==> src/rtl/snake_pkg.sv <==
// Shared encodings and constants for the snake body engine.
package snake_pkg;

  typedef enum logic [1:0] {
    DIR_UP    = 2'b00,
    DIR_DOWN  = 2'b01,
    DIR_LEFT  = 2'b10,
    DIR_RIGHT = 2'b11
  } dir_e;

  typedef enum logic [1:0] {
    ST_IDLE = 2'b00,
    ST_RUN  = 2'b01,
    ST_DEAD = 2'b10
  } state_e;

  localparam int SCREEN_W = 640;
  localparam int SCREEN_H = 480;

  function automatic int clog2(input int v);
    int r;
    r = 0;
    for (int x = v - 1; x > 0; x = x >> 1) r++;
    return r;
  endfunction

  // Opposite directions share bit 1 and differ in bit 0.
  function automatic logic is_reverse(input logic [1:0] a, input logic [1:0] b);
    return (a[1] == b[1]) && (a[0] != b[0]);
  endfunction

endpackage

==> src/rtl/snake_next_head.sv <==
// Combinational move decode: effective direction, next head cell, wall check.
module snake_next_head
  import snake_pkg::*;
#(
  parameter int GRID_W = 80,
  parameter int GRID_H = 60,
  parameter int CW     = 7
) (
  input  logic [1:0]    cur_dir_i,
  input  logic [1:0]    req_dir_i,
  input  logic [CW-1:0] head_x_i,
  input  logic [CW-1:0] head_y_i,
  output logic [1:0]    eff_dir_o,
  output logic [CW-1:0] next_x_o,
  output logic [CW-1:0] next_y_o,
  output logic          wall_o
);

  always_comb begin
    eff_dir_o = is_reverse(req_dir_i, cur_dir_i) ? cur_dir_i : req_dir_i;
    next_x_o  = head_x_i;
    next_y_o  = head_y_i;
    wall_o    = 1'b0;
    case (eff_dir_o)
      DIR_UP: begin
        if (head_y_i == '0) wall_o = 1'b1;
        else                next_y_o = head_y_i - CW'(1);
      end
      DIR_DOWN: begin
        if (head_y_i == CW'(GRID_H - 1)) wall_o = 1'b1;
        else                             next_y_o = head_y_i + CW'(1);
      end
      DIR_LEFT: begin
        if (head_x_i == '0) wall_o = 1'b1;
        else                next_x_o = head_x_i - CW'(1);
      end
      default: begin
        if (head_x_i == CW'(GRID_W - 1)) wall_o = 1'b1;
        else                             next_x_o = head_x_i + CW'(1);
      end
    endcase
  end

endmodule

==> src/rtl/snake_body_engine.sv <==
// Snake segment store, movement/growth FSM, collision detection and pixel hit query.
module snake_body_engine
  import snake_pkg::*;
#(
  parameter int MAX_LEN   = 16,
  parameter int INIT_LEN  = 4,
  parameter int SEG_SHIFT = 3,
  parameter int GRID_W    = 80,
  parameter int GRID_H    = 60,
  parameter int CW        = 7,
  parameter int LW        = clog2(MAX_LEN + 1)
) (
  input  logic          CLK,
  input  logic          reset,
  input  logic          step,
  input  logic          start,
  input  logic [1:0]    dir,
  input  logic          grow,
  input  logic [9:0]    hcount,
  input  logic [9:0]    vcount,
  output logic          pix_head,
  output logic          pix_body,
  output logic [LW-1:0] len,
  output logic [1:0]    state,
  output logic [CW-1:0] head_x,
  output logic [CW-1:0] head_y
);

  logic [CW-1:0] seg_x_q [MAX_LEN];
  logic [CW-1:0] seg_y_q [MAX_LEN];
  state_e        state_q;
  logic [LW-1:0] len_q;
  logic [1:0]    cur_dir_q;
  logic          grow_pend_q;
  logic          pix_head_q, pix_body_q;

  logic [1:0]    eff_dir;
  logic [CW-1:0] nh_x, nh_y;
  logic          wall_hit;

  snake_next_head #(
    .GRID_W(GRID_W),
    .GRID_H(GRID_H),
    .CW    (CW)
  ) u_next_head (
    .cur_dir_i(cur_dir_q),
    .req_dir_i(dir),
    .head_x_i (seg_x_q[0]),
    .head_y_i (seg_y_q[0]),
    .eff_dir_o(eff_dir),
    .next_x_o (nh_x),
    .next_y_o (nh_y),
    .wall_o   (wall_hit)
  );

  logic               grow_eff, grow_apply;
  logic               move, collide, move_ok, reinit;
  logic [MAX_LEN-1:0] active, on_next, is_tail, body_hit, pix_match;
  logic [9:0]         cx, cy;
  logic               on_screen;

  assign grow_eff   = grow_pend_q | grow;
  assign grow_apply = grow_eff && (len_q < LW'(MAX_LEN));
  assign cx         = hcount >> SEG_SHIFT;
  assign cy         = vcount >> SEG_SHIFT;
  assign on_screen  = (hcount < 10'(SCREEN_W)) && (vcount < 10'(SCREEN_H));

  // The tail cell is vacated by this move unless the snake lengthens.
  for (genvar g = 0; g < MAX_LEN; g++) begin : g_seg
    assign active[g]    = LW'(g) < len_q;
    assign on_next[g]   = (seg_x_q[g] == nh_x) && (seg_y_q[g] == nh_y);
    assign is_tail[g]   = LW'(g) == (len_q - LW'(1));
    assign body_hit[g]  = active[g] && on_next[g] && !(is_tail[g] && !grow_apply);
    assign pix_match[g] = (cx == 10'(seg_x_q[g])) && (cy == 10'(seg_y_q[g]));
  end

  assign move    = (state_q == ST_RUN) && step;
  assign collide = wall_hit || (|body_hit);
  assign move_ok = move && !collide;
  assign reinit  = (state_q == ST_DEAD) && start;

  always_ff @(posedge CLK) begin
    if (reset || reinit) begin
      state_q     <= ST_IDLE;
      len_q       <= LW'(INIT_LEN);
      cur_dir_q   <= DIR_RIGHT;
      grow_pend_q <= 1'b0;
    end else begin
      case (state_q)
        ST_IDLE: begin
          if (grow)  grow_pend_q <= 1'b1;
          if (start) state_q     <= ST_RUN;
        end
        ST_RUN: begin
          if (move) begin
            if (collide) begin
              state_q <= ST_DEAD;
            end else begin
              cur_dir_q <= eff_dir;
              if (grow_eff) begin
                grow_pend_q <= 1'b0;
                if (grow_apply) len_q <= len_q + LW'(1);
              end
            end
          end else if (grow) begin
            grow_pend_q <= 1'b1;
          end
        end
        default: ;
      endcase
    end
  end

  always_ff @(posedge CLK) begin
    if (reset || reinit) begin
      for (int i = 0; i < MAX_LEN; i++) begin
        seg_x_q[i] <= (i < INIT_LEN) ? CW'(GRID_W / 2 - i) : '0;
        seg_y_q[i] <= (i < INIT_LEN) ? CW'(GRID_H / 2) : '0;
      end
    end else if (move_ok) begin
      seg_x_q[0] <= nh_x;
      seg_y_q[0] <= nh_y;
      for (int i = 1; i < MAX_LEN; i++) begin
        seg_x_q[i] <= seg_x_q[i-1];
        seg_y_q[i] <= seg_y_q[i-1];
      end
    end
  end

  // Pixel query stage: one register between beam position and hit flags.
  always_ff @(posedge CLK) begin
    if (reset) begin
      pix_head_q <= 1'b0;
      pix_body_q <= 1'b0;
    end else begin
      pix_head_q <= on_screen && pix_match[0];
      pix_body_q <= on_screen && (|(pix_match[MAX_LEN-1:1] & active[MAX_LEN-1:1]));
    end
  end

  assign pix_head = pix_head_q;
  assign pix_body = pix_body_q;
  assign len      = len_q;
  assign state    = state_q;
  assign head_x   = seg_x_q[0];
  assign head_y   = seg_y_q[0];

endmodule

==> config.mk <==
export PLATFORM = ihp-sg13g2
export DESIGN_NAME = snake_body_engine
export DESIGN_NICKNAME = d
export VERILOG_FILES = /design/src/rtl/snake_pkg.sv /design/src/rtl/snake_next_head.sv /design/src/rtl/snake_body_engine.sv
export SDC_FILE = /design/constraint.sdc
export NUM_CORES = 1
export LEC_CHECK = 0
export BUFFER_PORTS_ARGS = -buffer_cell sg13g2_buf_2
export CORE_MARGIN = 18
export CORE_UTILIZATION = 30
export DETAILED_ROUTE_END_ITERATION = 10
export PLACE_DENSITY_LB_ADDON = 0.25
export SLEW_MARGIN = 20
export SYNTH_ARGS = -nofsm -noshare
export SYNTH_HDL_FRONTEND = slang
export SYNTH_HIERARCHICAL = 1
export SYNTH_SLANG_ARGS = --single-unit
==> constraint.sdc <==
create_clock -name CLK -period 3.9 [get_ports CLK]
set_input_delay 0.585 -clock CLK [delete_from_list [all_inputs] [get_ports CLK]]
set_output_delay 0.585 -clock CLK [all_outputs]
set_load 0.02 [all_outputs]
==> ihp-sg13g2_excerpts/config.mk <==
# Excerpt of ihp-sg13g2/config.mk
# A value set with ?= is a default, which the design's own settings replace.
export DONT_USE_CELLS += \
sg13g2_lgcp_1 \
sg13g2_sighold \
sg13g2_slgcp_1 \
sg13g2_dfrbp_2
export IO_PLACER_V ?= Metal2
export IO_PLACER_H ?= Metal3
export MIN_ROUTING_LAYER    ?= Metal2
export MAX_ROUTING_LAYER    ?= Metal5
==> ihp-sg13g2_excerpts/tech.lef <==
# Excerpt of ihp-sg13g2/lef/sg13g2_tech.lef
LAYER Metal2
  TYPE ROUTING ;
  DIRECTION VERTICAL ;
  PITCH 0.48 ;
  WIDTH 0.20 ;
END Metal2
LAYER Metal3
  TYPE ROUTING ;
  DIRECTION HORIZONTAL ;
  PITCH 0.42 ;
  WIDTH 0.20 ;
END Metal3
LAYER Metal4
  TYPE ROUTING ;
  DIRECTION VERTICAL ;
  PITCH 0.48 ;
  WIDTH 0.20 ;
END Metal4
LAYER Metal5
  TYPE ROUTING ;
  DIRECTION HORIZONTAL ;
  PITCH 0.42 ;
  WIDTH 0.20 ;
END Metal5
# Excerpt of ihp-sg13g2/lef/sg13g2_stdcell.lef
SITE CoreSite
  CLASS CORE ;
  SIZE 0.48 BY 3.78 ;
END CoreSite
==> ihp-sg13g2_excerpts/setRC.tcl <==
# Excerpt of ihp-sg13g2/setRC.tcl
# kohm/um and pF/um, for estimates until the routed wires are extracted.
set_layer_rc -layer Metal2 -resistance 2.53519E-03 -capacitance 1.69121E-04
set_layer_rc -layer Metal3 -resistance 1.54329E-03 -capacitance 1.82832E-04
set_layer_rc -layer Metal4 -resistance 6.31424E-04 -capacitance 1.66454E-04
set_layer_rc -layer Metal5 -resistance 6.84051E-04 -capacitance 8.57431E-05
set_wire_rc -signal -resistance 2.07259E-03 -capacitance 1.73072E-04
set_wire_rc -clock -resistance 2.48603E-03 -capacitance 1.44812E-04
==> ihp-sg13g2_excerpts/cells.lib <==
/* An excerpt, not the whole library; the values are those that the flow read. Cells: for some kinds
   of gate, the type with the most instances after synthesis (run 1). Some cells of the worst setup
   path after layout (run 1) are included. Delay tables are given for some arcs of that path. The
   other tables are samples, cut to their first index points. Everything else is left out. */
/* ihp-sg13g2/lib/sg13g2_stdcell_typ_1p20V_25C.lib */
library (sg13g2_stdcell_typ_1p20V_25C) {
  delay_model : table_lookup;
  capacitive_load_unit (1,pf);
  leakage_power_unit : "1pW";
  time_unit : "1ns";
  voltage_unit : "1V";
  nom_temperature : 25;
  nom_voltage : 1.2;
  operating_conditions (sg13g2_stdcell_typ_1p20V_25C) {
    process : 1;
    temperature : 25;
    voltage : 1.2;
  }
  power_lut_template (POWER_7x7ds1) {
    variable_1 : input_transition_time;
    variable_2 : total_output_net_capacitance;
  }
  lu_table_template (TIMING_DELAY_7x7ds1) {
    variable_1 : input_net_transition;
    variable_2 : total_output_net_capacitance;
  }
  power_lut_template (passive_POWER_7x1ds1) {
    variable_1 : input_transition_time;
  }
  cell (sg13g2_buf_1) {
    area : 7.2576;
    cell_leakage_power : 110.317;
    pin (X) {
      direction : "output";
      function : "A";
    }
    pin (A) {
      direction : "input";
      capacitance : 0.00226339;
      rise_capacitance : 0.00229273;
      fall_capacitance : 0.00223405;
    }
  }
  cell (sg13g2_dfrbpq_1) {
    area : 48.9888;
    cell_leakage_power : 510.516;
    pin (Q) {
      direction : "output";
      function : "IQ";
    }
    pin (CLK) {
      direction : "input";
      capacitance : 0.00276968;
      rise_capacitance : 0.00296935;
      fall_capacitance : 0.00253673;
      internal_power () {
        rise_power (passive_POWER_7x1ds1) {
          index_1 ("0.0186, 0.0966");
          values ( \
            "0.0110468, 0.0106605" \
          );
        }
      }
    }
    pin (D) {
      direction : "input";
      capacitance : 0.00141962;
      rise_capacitance : 0.00140953;
      fall_capacitance : 0.00142972;
    }
    pin (RESET_B) {
      direction : "input";
      capacitance : 0.00508666;
      rise_capacitance : 0.00509659;
      fall_capacitance : 0.00507838;
    }
    ff (IQ,IQN) {
      clear : "RESET_B'";
      clocked_on : "CLK";
      next_state : "D";
    }
  }
  cell (sg13g2_mux2_2) {
    area : 19.9584;
    pin (X) {
      direction : "output";
      function : "(!S*A0)+(S*A1)";
      timing () {
        related_pin : "A0";
        timing_sense : positive_unate;
        timing_type : combinational;
        cell_rise (TIMING_DELAY_7x7ds1) {
          index_1 ("0.0186, 0.0966, 0.174, 0.3294, 0.6408, 1.263, 2.5074");
          index_2 ("0.001, 0.0468, 0.078, 0.1296, 0.216, 0.36, 0.6");
          values ( \
            "0.0900114, 0.167762, 0.211974, 0.28391, 0.403955, 0.603464, 0.935735", \
            "0.127689, 0.205887, 0.250026, 0.322191, 0.442057, 0.641677, 0.973898", \
            "0.155061, 0.234901, 0.279026, 0.35121, 0.471251, 0.670687, 1.00307", \
            "0.194989, 0.278658, 0.32297, 0.394923, 0.514834, 0.71444, 1.04688", \
            "0.250951, 0.342265, 0.38608, 0.45804, 0.577315, 0.776713, 1.10814", \
            "0.325153, 0.432411, 0.476736, 0.547934, 0.666702, 0.865451, 1.19719", \
            "0.415936, 0.547742, 0.597483, 0.670179, 0.788461, 0.987128, 1.31798" \
          );
        }
      }
    }
    pin (A0) {
      direction : "input";
      capacitance : 0.00277208;
      rise_capacitance : 0.00281155;
      fall_capacitance : 0.0027326;
    }
    pin (A1) {
      direction : "input";
      capacitance : 0.00287527;
      rise_capacitance : 0.00291488;
      fall_capacitance : 0.00283566;
    }
    pin (S) {
      direction : "input";
      capacitance : 0.00504218;
      rise_capacitance : 0.0050886;
      fall_capacitance : 0.00499575;
    }
  }
  cell (sg13g2_nand4_1) {
    area : 10.8864;
    pin (Y) {
      direction : "output";
      function : "!(A*B*C*D)";
      timing () {
        related_pin : "A";
        timing_sense : negative_unate;
        timing_type : combinational;
        cell_fall (TIMING_DELAY_7x7ds1) {
          index_1 ("0.0186, 0.0966, 0.174, 0.3294, 0.6408, 1.263, 2.5074");
          index_2 ("0.001, 0.0234, 0.039, 0.0648, 0.108, 0.18, 0.3");
          values ( \
            "0.0571422, 0.23621, 0.358715, 0.560983, 0.899797, 1.46363, 2.40448", \
            "0.0832838, 0.269501, 0.392465, 0.595222, 0.934148, 1.49842, 2.43911", \
            "0.101703, 0.302745, 0.426483, 0.629321, 0.968394, 1.53301, 2.47339", \
            "0.128065, 0.362824, 0.492718, 0.69756, 1.03638, 1.60097, 2.54196", \
            "0.166688, 0.458366, 0.607765, 0.829731, 1.17673, 1.74079, 2.68016", \
            "0.222943, 0.598115, 0.783269, 1.04512, 1.43144, 2.02012, 2.9652", \
            "0.306275, 0.798252, 1.03454, 1.36326, 1.83016, 2.50546, 3.51282" \
          );
        }
      }
    }
    pin (A) {
      direction : "input";
      capacitance : 0.00287103;
      rise_capacitance : 0.00290247;
      fall_capacitance : 0.00283958;
    }
    pin (B) {
      direction : "input";
      capacitance : 0.00301034;
      rise_capacitance : 0.00310698;
      fall_capacitance : 0.00291369;
    }
    pin (C) {
      direction : "input";
      capacitance : 0.00302907;
      rise_capacitance : 0.00313842;
      fall_capacitance : 0.00291972;
    }
    pin (D) {
      direction : "input";
      capacitance : 0.00299934;
      rise_capacitance : 0.00312127;
      fall_capacitance : 0.00287742;
    }
  }
  cell (sg13g2_xnor2_1) {
    area : 14.5152;
    cell_leakage_power : 194.767;
    pin (Y) {
      direction : "output";
      function : "!(A^B)";
      internal_power () {
        related_pin : "B";
        rise_power (POWER_7x7ds1) {
          index_1 ("0.0186, 0.0966, 0.174");
          index_2 ("0.001, 0.0234");
          values ( \
            "0.00795466, 0.0079216", \
            "0.00761747, 0.00777512", \
            "0.00762305, 0.00778906" \
          );
        }
      }
    }
    pin (A) {
      direction : "input";
      capacitance : 0.00562179;
      rise_capacitance : 0.00565498;
      fall_capacitance : 0.0055886;
    }
    pin (B) {
      direction : "input";
      capacitance : 0.00508831;
      rise_capacitance : 0.00510961;
      fall_capacitance : 0.00506701;
    }
  }
}
# After elaboration in Yosys (flattened, before gate mapping)
# Memory sizes are Yosys's and may differ from the RTL's.
# Cells that the tools add are included.
[word_totals] regBits=12 ram_bits=224 out_inout_bits=23 elab_cells=339 memories=2
[op_classes] addsub=6 n_lt_le_gt_ge=19 n_eq_ne=92 mux=58 bitwise_logic=35 n_reduce_logical=121
[mem_list] memory="seg_x_q" depth=16 width=7 read_ports=16 rd_clocked_by_memory_dff=0 write_ports=16 line_no="snake_body_engine.sv:29" rtl="logic [CW-1:0] seg_x_q [MAX_LEN];"
[mem_list] memory="seg_y_q" depth=16 width=7 read_ports=16 rd_clocked_by_memory_dff=0 write_ports=16 line_no="snake_body_engine.sv:30" rtl="logic [CW-1:0] seg_y_q [MAX_LEN];"
[ops] operator="7-bit == test" count=64
[ops] operator="7-bit 2-to-1 mux" count=36
[ops] operator="1-bit logical AND" count=88
[ops] operator="4-bit by 5-bit == test with 1-bit output, first input constant" count=8
[ops] operator="4-bit by 5-bit < comparator with 1-bit output, first input constant" count=8
[ops] operator="1-bit OR" count=33
[ops] operator="7-bit one-hot mux with 2 select lines" count=2
[ops] operator="3-bit by 5-bit == test with 1-bit output, first input constant" count=4
[ops] operator="3-bit by 5-bit < comparator with 1-bit output, first input constant" count=4
[ops] operator="1-bit zero test" count=18
[ops] operator="16-bit OR reduction" count=1
[ops] operator="15-bit AND" count=1
[ops] operator="15-bit OR reduction" count=1
[ops] operator="7-bit by 1-bit adder with 7-bit output, second input constant" count=2
[ops] operator="7-bit zero test" count=2
[ops] operator="7-bit by 1-bit subtractor with 7-bit output, second input constant" count=2
[ops] operator="1-bit 2-to-1 mux" count=13
[ops] operator="2-bit by 5-bit == test with 1-bit output, first input constant" count=2
[ops] operator="1-bit by 5-bit < comparator with 1-bit output, first input constant" count=2
[ops] operator="10-bit < comparator, second input constant" count=1
[ops] operator="10-bit by 9-bit < comparator with 1-bit output, second input constant" count=1
[ops] operator="2-bit by 5-bit < comparator with 1-bit output, first input constant" count=2
[ops] operator="2-bit 2-to-1 mux" count=4
[ops] operator="7-bit by 6-bit == test with 1-bit output, second input constant" count=1
[ops] operator="23 further kinds" count=31

# Logic depth before layout (Yosys ltp)
# Gate-level depths: netlist (run 1).
[depth] word_depth=18 depth_mapped=20 depth_no_buf=13

# By module
# The synthesis (run 1) kept the hierarchy.
[by_module_without_submodules] mod="snake_body_engine" instances=1 cells_each=2013 area_each_um2=30151.4
[by_module_without_submodules] mod="snake_next_head" instances=1 cells_each=129 area_each_um2=1271.8

# Worst setup path before layout (run 1)
# No wires, ideal clock.
[synth_timing] path_kind="input -> register" from="input port dir[1]" to="register len_q[1], in the netlist len[1]" setup_time_ns=0.118 t_arrival_ns=2.654 slack_ns=1.128 cell_stages=19 cell_sequence="buf_4 xnor2_1 mux2_1 buf_2 xor2_1 o21ai_1 nand3_1 buf_2 buf_4 xnor2_1 nand4_1 nor3_1 a22oi_1 nand4_1 nor3_2 buf_8 buf_16 nand4_1 mux2_1"
[synth_between] elab_chain_cells=14
[synth_lines] item="from (decl)" line_no="snake_body_engine.sv:17" rtl="input logic [1:0] dir,"
[synth_lines] item="1-bit == test *" line_no="snake_pkg.sv:29" rtl="return (a[1] == b[1]) && (a[0] != b[0]);"
[synth_lines] item="1-bit logical AND *" line_no="snake_pkg.sv:29"
[synth_lines] item="2-bit 2-to-1 mux *" line_no="snake_next_head.sv:20" rtl="eff_dir_o = is_reverse(req_dir_i, cur_dir_i) ? cur_dir_i : req_dir_i;"
[synth_lines] item="via eff_dir[0]" line_no="snake_body_engine.sv:37" rtl="logic [1:0] eff_dir;"
[synth_lines] item="2-bit by 1-bit == test with 1-bit output or 2-bit zero test (tied branches)" line_no="snake_next_head.sv:24" rtl="case (eff_dir_o)"
[synth_lines] item="2-bit OR reduction (no source line)"
[synth_lines] item="7-bit one-hot mux with 2 select lines *" line_no="snake_next_head.sv:24"
[synth_lines] item="via nh_x[1]" line_no="snake_body_engine.sv:38" rtl="logic [CW-1:0] nh_x, nh_y;"
[synth_lines] item="7-bit == test" line_no="snake_body_engine.sv:71" rtl="assign on_next[g] = (seg_x_q[g] == nh_x) && (seg_y_q[g] == nh_y);"
[synth_lines] item="1-bit logical AND" line_no="snake_body_engine.sv:71"
[synth_lines] item="1-bit logical AND (2 in series)" line_no="snake_body_engine.sv:73" rtl="assign body_hit[g] = active[g] && on_next[g] && !(is_tail[g] && !grow_apply);"
[synth_lines] item="16-bit OR reduction *" line_no="snake_body_engine.sv:78" rtl="assign collide = wall_hit || (|body_hit);"
[synth_lines] item="1-bit logical OR *" line_no="snake_body_engine.sv:78"
[synth_lines] item="1-bit NOT (no source line) *"
[synth_lines] item="5-bit AND reduction (no source line) *"
[synth_lines] item="to (signal assigned)" line_no="snake_body_engine.sv:85" rtl="len_q <= LW'(INIT_LEN);"
[synth_lines] item="to (signal assigned)" line_no="snake_body_engine.sv:102" rtl="if (grow_apply) len_q <= len_q + LW'(1);"
[synth_lines] item="to (decl)" line_no="snake_body_engine.sv:32" rtl="logic [LW-1:0] len_q;"
# Mark *: on every way through the listed nets, which the timed path passes. The rest lies on a longest branch.
# A chain may end at the register's enable or synchronous reset.

# Cells and area after synthesis (run 1), for the excerpt's cell types
[synth_cells_by_type] lib_cell="xnor2_1" count=323 area_um2=4688.4
[synth_cells_by_type] lib_cell="buf_1" count=292 area_um2=2119.2
[synth_cells_by_type] lib_cell="dfrbpq_1" count=236 area_um2=11561.4
[synth_cells_by_type] lib_cell="nand4_1" count=88 area_um2=958.0
[synth_cells_by_type] lib_cell="mux2_2" count=3 area_um2=59.9
[synth_cells_by_type] lib_cell="other types (31)" count=1200 area_um2=12036.4
[synth_cells_by_type] lib_cell="all cells" count=2142 area_um2=31423.3

# Cell delays on the worst setup path of the routed design (run 1)
# Loads are pin plus wire capacitance. Wire resistance can move a delay away from a plain table lookup.
[layout_launch] path_kind="input -> register" input_arrival_ns=0.5850
[layout_path_arcs] lib_cell="buf_2" arc="A -> X" edges="rise -> rise" input_wire_delay_ns=0.0001 in_slew_ns=0.0001 output_load_pF=0.0132 cell_delay_ns=0.0658
[layout_path_arcs] lib_cell="mux2_2" arc="A0 -> X" edges="rise -> rise" input_wire_delay_ns=0.0002 in_slew_ns=0.0368 output_load_pF=0.0288 cell_delay_ns=0.1457
[layout_path_arcs] lib_cell="and3_1" arc="B -> X" edges="rise -> rise" input_wire_delay_ns=0.0006 in_slew_ns=0.0776 output_load_pF=0.0216 cell_delay_ns=0.1920
[layout_path_arcs] lib_cell="nand4_1" arc="D -> Y" edges="rise -> fall" input_wire_delay_ns=0.0003 in_slew_ns=0.1033 output_load_pF=0.0150 cell_delay_ns=0.2239
[layout_path_arcs] lib_cell="a22oi_1" arc="A2 -> Y" edges="fall -> rise" input_wire_delay_ns=0.0001 in_slew_ns=0.2042 output_load_pF=0.0536 cell_delay_ns=0.4389
[layout_path_arcs] lib_cell="buf_2" arc="A -> X" edges="rise -> rise" input_wire_delay_ns=0.0027 in_slew_ns=0.4681 output_load_pF=0.0603 cell_delay_ns=0.2725
[layout_path_arcs] lib_cell="xnor2_1" arc="B -> Y" edges="rise -> rise" input_wire_delay_ns=0.0007 in_slew_ns=0.1329 output_load_pF=0.0048 cell_delay_ns=0.1219
[layout_path_arcs] lib_cell="nand4_1" arc="A -> Y" edges="rise -> fall" input_wire_delay_ns=0.0000 in_slew_ns=0.0853 output_load_pF=0.0109 cell_delay_ns=0.1615
[layout_path_arcs] lib_cell="nor4_1" arc="B -> Y" edges="fall -> rise" input_wire_delay_ns=0.0002 in_slew_ns=0.1550 output_load_pF=0.0178 cell_delay_ns=0.3525
[layout_path_arcs] lib_cell="buf_1" arc="A -> X" edges="rise -> rise" input_wire_delay_ns=0.0005 in_slew_ns=0.3463 output_load_pF=0.0079 cell_delay_ns=0.1567
[layout_path_arcs] lib_cell="a22oi_1" arc="B1 -> Y" edges="rise -> fall" input_wire_delay_ns=0.0001 in_slew_ns=0.0508 output_load_pF=0.0040 cell_delay_ns=0.0630
[layout_path_arcs] lib_cell="nand4_1" arc="C -> Y" edges="fall -> rise" input_wire_delay_ns=0.0000 in_slew_ns=0.1108 output_load_pF=0.0111 cell_delay_ns=0.1042
[layout_path_arcs] lib_cell="nor3_2" arc="A -> Y" edges="rise -> fall" input_wire_delay_ns=0.0001 in_slew_ns=0.0797 output_load_pF=0.0207 cell_delay_ns=0.0792
[layout_path_arcs] lib_cell="buf_8" arc="A -> X" edges="fall -> fall" input_wire_delay_ns=0.0002 in_slew_ns=0.0611 output_load_pF=0.0761 cell_delay_ns=0.1091
[layout_path_arcs] lib_cell="buf_2" arc="A -> X" edges="fall -> fall" input_wire_delay_ns=0.0021 in_slew_ns=0.0441 output_load_pF=0.0094 cell_delay_ns=0.0843
[layout_path_arcs] lib_cell="buf_1" arc="A -> X" edges="fall -> fall" input_wire_delay_ns=0.0000 in_slew_ns=0.0278 output_load_pF=0.0318 cell_delay_ns=0.1304
[layout_path_arcs] lib_cell="buf_1" arc="A -> X" edges="fall -> fall" input_wire_delay_ns=0.0004 in_slew_ns=0.1039 output_load_pF=0.0335 cell_delay_ns=0.1665
[layout_path_arcs] lib_cell="nand3_1" arc="C -> Y" edges="fall -> rise" input_wire_delay_ns=0.0004 in_slew_ns=0.1094 output_load_pF=0.0056 cell_delay_ns=0.0814
[layout_path_arcs] lib_cell="o21ai_1" arc="B1 -> Y" edges="rise -> fall" input_wire_delay_ns=0.0001 in_slew_ns=0.0583 output_load_pF=0.0045 cell_delay_ns=0.0573
[layout_path_end] t_arrival_ns=3.6006 required_ns=4.0431 slack_ns=0.4425

==> results.py, run 1 <==
metrics = {
    "layout": {
        "nNetsFinal": 2351,
        "n_fill_cell": 6901,
        "final_common_cell": "xnor2_1",
        "fin_cells": 2325,
        "diodes": 0,
        "fin_area_mm2": 0.0338,
        "final_cell_mix": "xnor2_1, dfrbpq_1, tiehi, nand2_1, nand3_1",
        "finalCoreUtilization": 0.325,
        "drive_above_1_share": 0.0619,
        "area_growth_pct": 7.41,
    },
    "synth": {
        "synth_compound_area_frac": 0.0770,
        "muxShareOfSynthArea": 0.00422,
        "ys_ff_latch": 236,
        "seq_area_frac_synth": 0.368,
        "synth-xor-area-share": 0.208,
        "synth_cell_types": 36,
        "synth_simple_gate_area_frac": 0.223,
        "synth_top_area_cell": "dfrbpq_1",
        "synth_comb_area_leader": "simple AND/OR/NAND/NOR gates",
        "syn_area_mm2": 0.0314,
        "syn-mean-instance-area_um2": 14.7,
        "synth_area_leaders": "dfrbpq_1, xnor2_1, buf_1, nand3_1, xor2_1",
        "yosys_warnings": 4,
        "synth_top_area_frac": 0.368,
        "synth_cells": 2142,
    },
    "routing": {
        "drtPass1Iterations": 5,
        "vias": 14500,
        "vias_per_cell": 6.23,
        "route.detailed.drc": 0,
        "wl_per_cell_um": 33.7,
        "drt-initial-drc-count": 849,
        "finalWirelength_mm": 78.3,
        "ant_nets": 0,
    },
    "global_route": {
        "grt_pass1_vias": 14500,
        "grt_use_total": 0.0787,
        "grt-ovfl-total": 0,
        "antenna_found_initial": 0,
        "grt_max_degree": 9,
        "grt_pass1_wl_mm": 115,
    },
    "critical_path": {
        "r2r_setup_slack_ns": 0.49,
        "critPathRequiredTime_ns": 4.04,
        "crit_fanout": 8,
        "path_cells": "buf_2, mux2_2, and3_1, nand4_1, a22oi_1, buf_2, xnor2_1, nand4_1, nor4_1, buf_1, a22oi_1, nand4_1, nor3_2, buf_8, buf_2, buf_1, buf_1, nand3_1, o21ai_1",
        "crit_slowest_cell": "a22oi_1",
        "startpoint_type": "input pin",
        "endpoint_kind": "flip-flop",
        "crit_family": "simple AND/OR/NAND/NOR gates",
        "critPathMaxStageDelay_ns": 0.44,
        "r2r_cells": 18,
        "critical_path_arrival_ns": 3.60,
        "worst-path-stages": 19,
        "crit_buf_inv": 7,
        "worstSetupPathType": "input pin to flip-flop",
    },
    "die": {
        "nWellTaps": 0,
        "die_x_um": 360,
        "start_util": 0.303,
        "die_y_um": 360,
        "std_cell_rows": 85,
        "dieArea_mm2": 0.129,
        "coreArea_mm2": 0.104,
        "io-pin-count": 50,
    },
    "clocking": {
        "clock-sinks": 236,
        "path_clk_slew_ns": 0.03,
        "clk_path_buf_depth": 3,
        "h-tree-depth": 3,
        "cts_tree": "done",
        "root_buffer": "buf_16",
        "cts_resized": 0,
        "cts_buffers": 39,
        "worstSkewPairLatency_ns": 0.27,
        "cts_setup_buffers": 0,
        "holdBufCountCts": 0,
    },
    "placement": {
        "gp_congestion": 0.482,
        "dp.cells": 2283,
        "dp_hpwl_mm": 61.5,
        "placed_area_mm2": 0.0319,
        "portBuffers": 43,
        "dp_slack_ns": 0.146,
    },
    "flow_run": {
        "drv_cap": 0,
    },
    "min_path": {
        "hold_path.class": "flip-flop to flip-flop",
        "hold-path-cell-count": 2,
    },
    "power": {
        "peakVddDrop_mv": 4.56,
        "leakage_nw": 4510,
        "p_total_mw": 6.37,
        "pwr_density_cell_mw_per_mm2": 189,
    },
    "sta": {
        "period_share": 0.887,
        "holdWs_ns": 0.337,
        "drv_slew": 0,
        "rsz0062_at_grt": "no",
        "setup_ws_ns": 0.443,
        "fanout_violations": 0,
        "fin_skew_ns": 0.00860,
        "hold_viol": 0,
        "min_period_ns": 3.46,
        "fin_setup_tns_ns": 0,
        "tightest_slew_ns": 0.622,
        "fmax_mhz": 289,
        "finalSetupViolCount": 0,
        "slew_headroom": 0.752,
    },
    "run_status": {
        "status": "complete, no violations",
    },
}
## where the power goes
part           total (mW)  internal (mW)  switching (mW)
clock network        2.34           1.53           0.800
logic               0.717          0.265           0.452
registers            3.32           3.28          0.0356
## kinds of logic (layout without fill, tap and decap cells)
kind of cell,count (synthesis),in the layout
AOI/OAI and AO/OA,262,262
buffers and inverters,399,347
other,1,236
and+or+nand+nor,786,786
xor gates and xnor gates,451,451
DFF,236,236
muxes,7,7
## worst register-to-register path: stages, from the launching register on
cell      delay [ns]
dfrbpq_1        0.20
buf_1           0.17
and3_1          0.15
nand4_1         0.19
or2_1           0.17
o21ai_1         0.49
buf_4           0.34
xnor2_1         0.12
nand4_1         0.17
nor4_1          0.30
a22oi_1         0.15
nand4_1         0.11
nor3_2          0.09
buf_8           0.11
buf_2           0.09
buf_1           0.13
buf_1           0.17
nand3_1         0.08
o21ai_1         0.06
## routing by layer
metal   track usage  routed length (um)
Metal5            0                  11
Metal4      0.00179                2320
Metal3        0.135               37500
Metal2        0.182               38500
## cell usage after synthesis, drive strengths merged
cell,count
or3,3
nor3,49
mux2,7
nand2b,61
nand3b,2
and3,3
buf,391
xor2,128
nor2b,12
a21o,3
or4,4
a21oi,61
xnor2,323
o21ai,186
and2,13
a221oi,3
tiehi,1
dfrbpq,236
inv,8
nor4,57
a22oi,9
and4,2
or2,10
nor2,37
nand4,88
nand3,212
nand2,233
## area by class of cell
class / count / area, um2 / area share
multi-input cells: 1506 / 16100 / 0.478
flip-flops and latches: 236 / 11600 / 0.343
repair buffers: 297 / 2440 / 0.0724
clock buffers: 41 / 1860 / 0.0551
tie cells: 236 / 1710 / 0.0507
inverters: 8 / 43.5 / 0.00129
clock inverters: 1 / 10.9 / 0.000323
## sequential cells by signal (all words and copies together), names as in the netlist
signal,flops
pix_body,1
len,5
pix_head,1
seg_y_q,112
cur_dir_q,2
seg_x_q,112
grow_pend_q,1
state,2
## worst paths after layout
check / from / end
max: dir[0] / seg_x_q[0][54]
min: seg_y_q[9][0] / seg_y_q[10][0]
max reg2reg: seg_x_q[0][2] / seg_x_q[0][54]
min reg2reg: seg_y_q[9][0] / seg_y_q[10][0]
Note: power is estimated with default switching activity, not from simulation.
==> run 2: changes to the inputs <==
--- a/config.mk
+++ b/config.mk
@@ -5,6 +5,7 @@
 export SDC_FILE = /design/constraint.sdc
 export NUM_CORES = 1
 export LEC_CHECK = 0
+export ABC_AREA = 1
 export BUFFER_PORTS_ARGS = -buffer_cell sg13g2_buf_2
 export CORE_MARGIN = 18
 export CORE_UTILIZATION = 30
==> run 2 against run 1 <==
- cell count grew 8.8%
- synthesized cell count rose by 4.7%
- global-route usage up 1.9 points
- non-clock buffer count decreased by 65
- clock-buffer cell count unchanged
- clock power barely moved
- utilization is 1.7 points higher
- via count rose by 12%
- critical path type unchanged
- largest power group unchanged
- highest routed layer unchanged
==> results.py, run 2 <==
metrics = {
    "run_status": {
        "status": "complete, no violations",
    },
    "power": {
        "p_seq_frac": 0.518,
        "pwr-share-clk": 0.370,
        "leakage_nw": 4100,
        "pwr_density_cell_mw_per_mm2": 191,
        "peakVddDrop_mv": 23.2,
        "switching_share": 0.208,
        "combPwrFrac": 0.112,
        "p_sw_mw": 1.32,
        "p_int_mw": 5.03,
    },
    "clocking": {
        "cts_setup_buffers": 0,
        "clk_path_buf_depth": 3,
        "clock-sinks": 236,
        "cts_resized": 0,
        "holdBufCountCts": 0,
        "h-tree-depth": 3,
        "root_buffer": "buf_16",
        "cts_tree": "done",
        "path_clk_slew_ns": 0.02,
        "cts_buffers": 39,
        "worstSkewPairLatency_ns": 0.28,
    },
    "layout": {
        "drive_above_1_share": 0.0652,
        "final_cell_mix": "nand2_1, inv_1, dfrbpq_1, tiehi, o21ai_1",
        "nNetsFinal": 2555,
        "area_growth_pct": 12.3,
        "final_common_cell": "nand2_1",
        "diodes": 0,
        "n_fill_cell": 6501,
    },
    "sta": {
        "fanout_violations": 0,
        "finalSetupViolCount": 0,
        "holdWs_ns": 0.296,
        "tightest_slew_ns": 0.607,
        "period_share": 0.897,
        "fin_skew_ns": 0.00874,
        "fmax_mhz": 286,
        "slew_headroom": 0.758,
        "hold_viol": 0,
        "rsz0062_at_grt": "no",
        "min_period_ns": 3.50,
        "fin_setup_tns_ns": 0,
        "drv_slew": 0,
    },
    "global_route": {
        "grt_pass1_vias": 15800,
        "grt_use_total": 0.0975,
        "grt_pass1_wl_mm": 132,
        "antenna_found_initial": 0,
        "grt-ovfl-total": 0,
        "grt_max_degree": 9,
    },
    "routing": {
        "routed.top_layer": "Metal5",
        "route.detailed.drc": 0,
        "route.metal4.wl_mm": 8.24,
        "dr_wl_metal3_mm": 41.9,
        "vias_per_cell": 6.44,
        "finalWirelength_mm": 92.6,
        "drt-initial-drc-count": 1437,
        "drtPass1Iterations": 4,
        "wl_per_cell_um": 36.6,
        "metal2Wirelength_mm": 41.6,
        "ant_nets": 0,
        "vias": 16300,
    },
    "flow_run": {
        "drv_cap": 0,
    },
    "critical_path": {
        "crit_family": "simple AND/OR/NAND/NOR gates",
        "crit_fanout": 8,
        "endpoint_kind": "flip-flop",
        "critPathMaxStageDelay_ns": 0.26,
        "critPathRequiredTime_ns": 4.04,
        "timing.critical_path.mode_cell": "nor2_1",
        "crit_buf_inv": 9,
        "path_cells": "buf_2, buf_1, nand3_1, a21oi_2, nor2_1, nor2_1, buf_2, inv_1, o21ai_1, nor2_1, nand3_1, nor2_1, nand3_1, nand3_1, nor2_1, nand2_2, nor2_2, inv_1, nor2_2, inv_2, buf_8, buf_4, buf_1, o21ai_1",
        "critical_path_arrival_ns": 3.64,
        "startpoint_type": "input pin",
        "crit_slowest_cell": "buf_2",
        "worstSetupPathType": "input pin to flip-flop",
    },
    "die": {
        "die_x_um": 350,
        "io-pin-count": 50,
        "coreArea_mm2": 0.0972,
        "nWellTaps": 0,
        "std_cell_rows": 82,
        "dieArea_mm2": 0.123,
        "start_util": 0.305,
        "die_y_um": 350,
    },
    "synth": {
        "synth_cell_types": 30,
        "synth_area_leaders": "dfrbpq_1, nand2_1, o21ai_1, xnor2_1, xor2_1",
        "synth_cells": 2243,
        "synth.most_common_cell": "nand2_1",
        "yosys_warnings": 4,
        "syn_area_mm2": 0.0296,
        "ys_top_cells_by_count": "nand2_1, inv_1, dfrbpq_1",
        "seq_area_frac_synth": 0.391,
        "synth_flop_cell": "dfrbpq_1",
        "synth_top_area_frac": 0.391,
        "syn-mean-instance-area_um2": 13.2,
        "synth_top_area_cell": "dfrbpq_1",
        "ys_ff_latch": 236,
    },
    "min_path": {
        "hold_path.class": "flip-flop to flip-flop",
    },
    "placement": {
        "portBuffers": 43,
        "gp_congestion": 0.553,
        "dp_hpwl_mm": 72.2,
    },
}
[run 2: changes by cell type after synthesis, sizes merged, moves of 12 or more]
cell    change
xnor2     -193
a22oi     +140
nand3     -148
nand4      -46
nand2     +189
nor3       -12
nor2      +126
nand2b     -50
a221oi     +12
buf       -168
o21ai      +49
nor4       -39
a21oi      -24
inv       +286
[run 2: cell type report]
cell class | instances | area [um2] | share of cell area
clock buffers | 41 | 1860 | 0.0560
clock inverters | 1 | 10.9 | 0.000328
inverters | 294 | 1610 | 0.0483
multi-input cells | 1489 | 14400 | 0.433
flip-flops and latches | 236 | 11600 | 0.348
tie cells | 236 | 1710 | 0.0515
repair buffers | 232 | 2080 | 0.0627
[run 2: per-layer routing]
layer / vias up / global-route usage
Metal1: 7707 / -
Metal4: 72 / 0.0121
Metal5: - / 0.00136
Metal3: 972 / 0.161
Metal2: 7534 / 0.222
[run 2: tightest hold or removal path: cells and delay by family (launching register included)]
kind,cells,cell delay (ns)
compound gates,1,0.04
flops,1,0.17
simple gates,1,0.04
[run 2: worst paths after layout]
kind	from	end	slack, ns	depth (start not counted)
hold reg to reg	seg_y_q[12][2]	seg_y_q[12][2]	0.30	2
setup / recovery	dir[1]	seg_x_q[0][107]	0.40	24
setup reg to reg	seg_x_q[0][2]	seg_x_q[0][107]	0.42	27
hold / removal	seg_y_q[12][2]	seg_y_q[12][2]	0.30	2
[run 2: through the flow]
stage,std cells,instance area (um2),setup slack [ns],utilization,total power [mW]
finish,2529,33200,0.401,0.342,6.35
floorplan,2478,31300,1.15,-,3.75
detailed placement,2487,31400,0.176,0.323,4.01
global placement,2486,31400,0.226,0.323,4.00
global route,2529,33200,0.159,0.342,6.51
CTS,2529,33200,0.503,0.342,6.34
[run 2: kinds of logic (layout without fill, tap and decap cells)]
family	count (synthesis)	count (layout)	synth area share
and+or+nand+nor	801	801	0.217
other	1	236	0.000245
DFF	236	236	0.391
xor gates and xnor gates	252	252	0.124
buffers and inverters	517	568	0.123
AOI/OAI and AO/OA	436	436	0.146
[run 2: power groups by stage]
stage	clock network (mW)	logic, mW	registers [mW]
final	2.35	0.712	3.29
after global routing	2.45	0.767	3.29
after CTS	2.36	0.693	3.29
after detailed placement	0	0.690	3.32
after global placement	0	0.687	3.31
after floorplan	0	0.445	3.31
==> run 3: changes to the inputs <==
--- a/config.mk
+++ b/config.mk
@@ -7,6 +7,7 @@
 export LEC_CHECK = 0
 export ABC_AREA = 1
 export BUFFER_PORTS_ARGS = -buffer_cell sg13g2_buf_2
+export CORE_ASPECT_RATIO = 0.5
 export CORE_MARGIN = 18
 export CORE_UTILIZATION = 30
 export DETAILED_ROUTE_END_ITERATION = 10
==> constraint.sdc (replaced) <==
create_clock -name CLK -period 4.4 [get_ports CLK]
set_input_delay 0.66 -clock CLK [delete_from_list [all_inputs] [get_ports CLK]]
set_output_delay 0.66 -clock CLK [all_outputs]
set_load 0.02 [all_outputs]
==> run 3 against run 2 <==
- cell area shrank 0.32%
- clock-buffer cell count is the same
- setup slack gained 0.091 ns
- global-route usage shrank 0.22 points
- power shrank 11%
==> results.py, run 3 (synthesis gave the netlist of run 2 again) <==
metrics = {
    "sta": {
        "fin_setup_tns_ns": 0,
        "slew_headroom": 0.760,
        "period_share": 0.888,
        "rsz0062_at_grt": "no",
        "fanout_violations": 0,
        "min_period_ns": 3.91,
        "tightest_slew_ns": 0.602,
        "fin_skew_ns": 0.00816,
        "setup_ws_ns": 0.492,
        "hold_viol": 0,
        "drv_slew": 0,
        "finalSetupViolCount": 0,
        "fmax_mhz": 256,
    },
    "layout": {
        "final_cell_mix": "nand2_1, inv_1, dfrbpq_1, tiehi, o21ai_1",
        "multiInputGateArea_mm2": 0.0144,
        "diodes": 0,
        "regArea_mm2": 0.0116,
        "drive_above_1_share": 0.0618,
        "fin_cells": 2523,
        "finalCoreUtilization": 0.340,
        "area_growth_pct": 11.9,
        "fin_area_mm2": 0.0331,
        "nNetsFinal": 2549,
        "final_common_cell": "nand2_1",
        "n_fill_cell": 6485,
    },
    "clocking": {
        "root_buffer": "buf_16",
        "cts_tree": "done",
        "holdBufCountCts": 0,
        "h-tree-depth": 3,
        "worstSkewPairLatency_ns": 0.27,
        "cts_buffers": 39,
        "cts_setup_buffers": 0,
        "clock-sinks": 236,
        "cts_resized": 0,
        "path_clk_slew_ns": 0.02,
        "clk_path_buf_depth": 3,
    },
    "critical_path": {
        "worstSetupPathType": "input pin to flip-flop",
        "critPathRequiredTime_ns": 4.53,
        "critPathLaunch": "dir[1]",
        "endpoint_kind": "flip-flop",
        "r2r_start": "seg_y_q[0][2]",
        "startpoint_type": "input pin",
        "critical_path_arrival_ns": 4.04,
        "crit_fanout": 8,
    },
    "placement": {
        "dp.cells": 2481,
        "portBuffers": 43,
        "gp_congestion": 0.531,
        "dp_slack_ns": 0.318,
        "dp_hpwl_mm": 72.1,
        "placed_area_mm2": 0.0313,
    },
    "min_path": {
        "hold_start": "seg_y_q[12][2]",
        "hold_path.class": "flip-flop to flip-flop",
    },
    "power": {
        "peakVddDrop_mv": 5.22,
        "leakage_nw": 4130,
        "pwr_density_cell_mw_per_mm2": 170,
    },
    "die": {
        "nWellTaps": 0,
        "dieArea_mm2": 0.124,
        "std_cell_rows": 58,
        "start_util": 0.304,
        "die_x_um": 480,
        "die_y_um": 258,
        "io-pin-count": 50,
        "coreArea_mm2": 0.0973,
    },
    "routing": {
        "vias_per_cell": 6.23,
        "routed.top_layer": "Metal5",
        "finalWirelength_mm": 91.7,
        "vias": 15700,
        "wl_per_cell_um": 36.3,
        "route.detailed.drc": 0,
        "drt-initial-drc-count": 1130,
        "dr_wl_metal3_mm": 47.0,
        "route.metal4.wl_mm": 5.03,
        "drtPass1Iterations": 5,
        "metal2Wirelength_mm": 39.3,
        "ant_nets": 0,
    },
    "flow_run": {
        "drv_cap": 0,
    },
    "global_route": {
        "grt_use_total": 0.0953,
        "grt-ovfl-total": 0,
        "grt_pass1_vias": 15400,
        "grt_max_degree": 9,
        "antenna_found_initial": 0,
        "grt_pass1_wl_mm": 129,
    },
    "run_status": {
        "status": "complete, no violations",
    },
}
-- run 3: cell types whose count changed in the layout (fill, tap and decap cells not counted) --
cell	change
buf_2	-6
buf_1	+3
buf_4	-2
buf_16	-1
-- run 3: metal layers --
metal / up-vias / GRT usage
Metal4: 33 / 0.00311
Metal5: - / 0.000518
Metal2: 7268 / 0.202
Metal3: 711 / 0.178
Metal1: 7694 / -
-- run 3: worst paths after layout --
path / endpoint / slack (ns) / cells past startpoint
max: seg_y_q[14][2] / 0.49 / 26
min: seg_y_q[12][2] / 0.30 / 2
max reg2reg: seg_y_q[14][2] / 0.60 / 28
min reg2reg: seg_y_q[12][2] / 0.30 / 2
-- run 3: area by class of cell --
| class | count | area share |
|---|---|---|
| flip-flops and latches | 236 | 0.349 |
| clock inverters | 1 | 0.000329 |
| clock buffers | 41 | 0.0561 |
| repair buffers | 226 | 0.0597 |
| inverters | 294 | 0.0485 |
| tie cells | 236 | 0.0517 |
| multi-input cells | 1489 | 0.435 |
-- run 3: through the flow --
stage | hold slack [ns] | total power [mW]
2_1_floorplan | 0.268 | 3.32
3_3_place_gp | 0.286 | 3.55
3_5_place_dp | 0.287 | 3.55
4_1_cts | 0.293 | 5.62
5_1_grt | 0.319 | 5.77
6_report | 0.296 | 5.62
-- run 3: critical path, cell delays in order --
cell	delay (ns)
buf_2	0.09
xnor2_1	0.11
nand2_2	0.05
nand3_1	0.23
a21oi_2	0.19
nor2_1	0.07
nor2_1	0.39
buf_8	0.22
inv_1	0.20
nand2_1	0.07
nand3_1	0.09
nor2_1	0.07
nand3_1	0.14
nor3_1	0.30
nor2_1	0.10
nand2_1	0.06
nor2_1	0.05
nand2_2	0.08
nor2_2	0.07
nor2_1	0.11
buf_4	0.19
buf_8	0.12
buf_2	0.09
buf_1	0.16
nand2_1	0.09
o21ai_1	0.05
-- run 3: power breakdown --
group          switching [mW]  total (mW)  internal, mW
clock                   0.717        2.08          1.36
sequential             0.0206        2.92          2.90
combinational           0.433       0.629         0.196
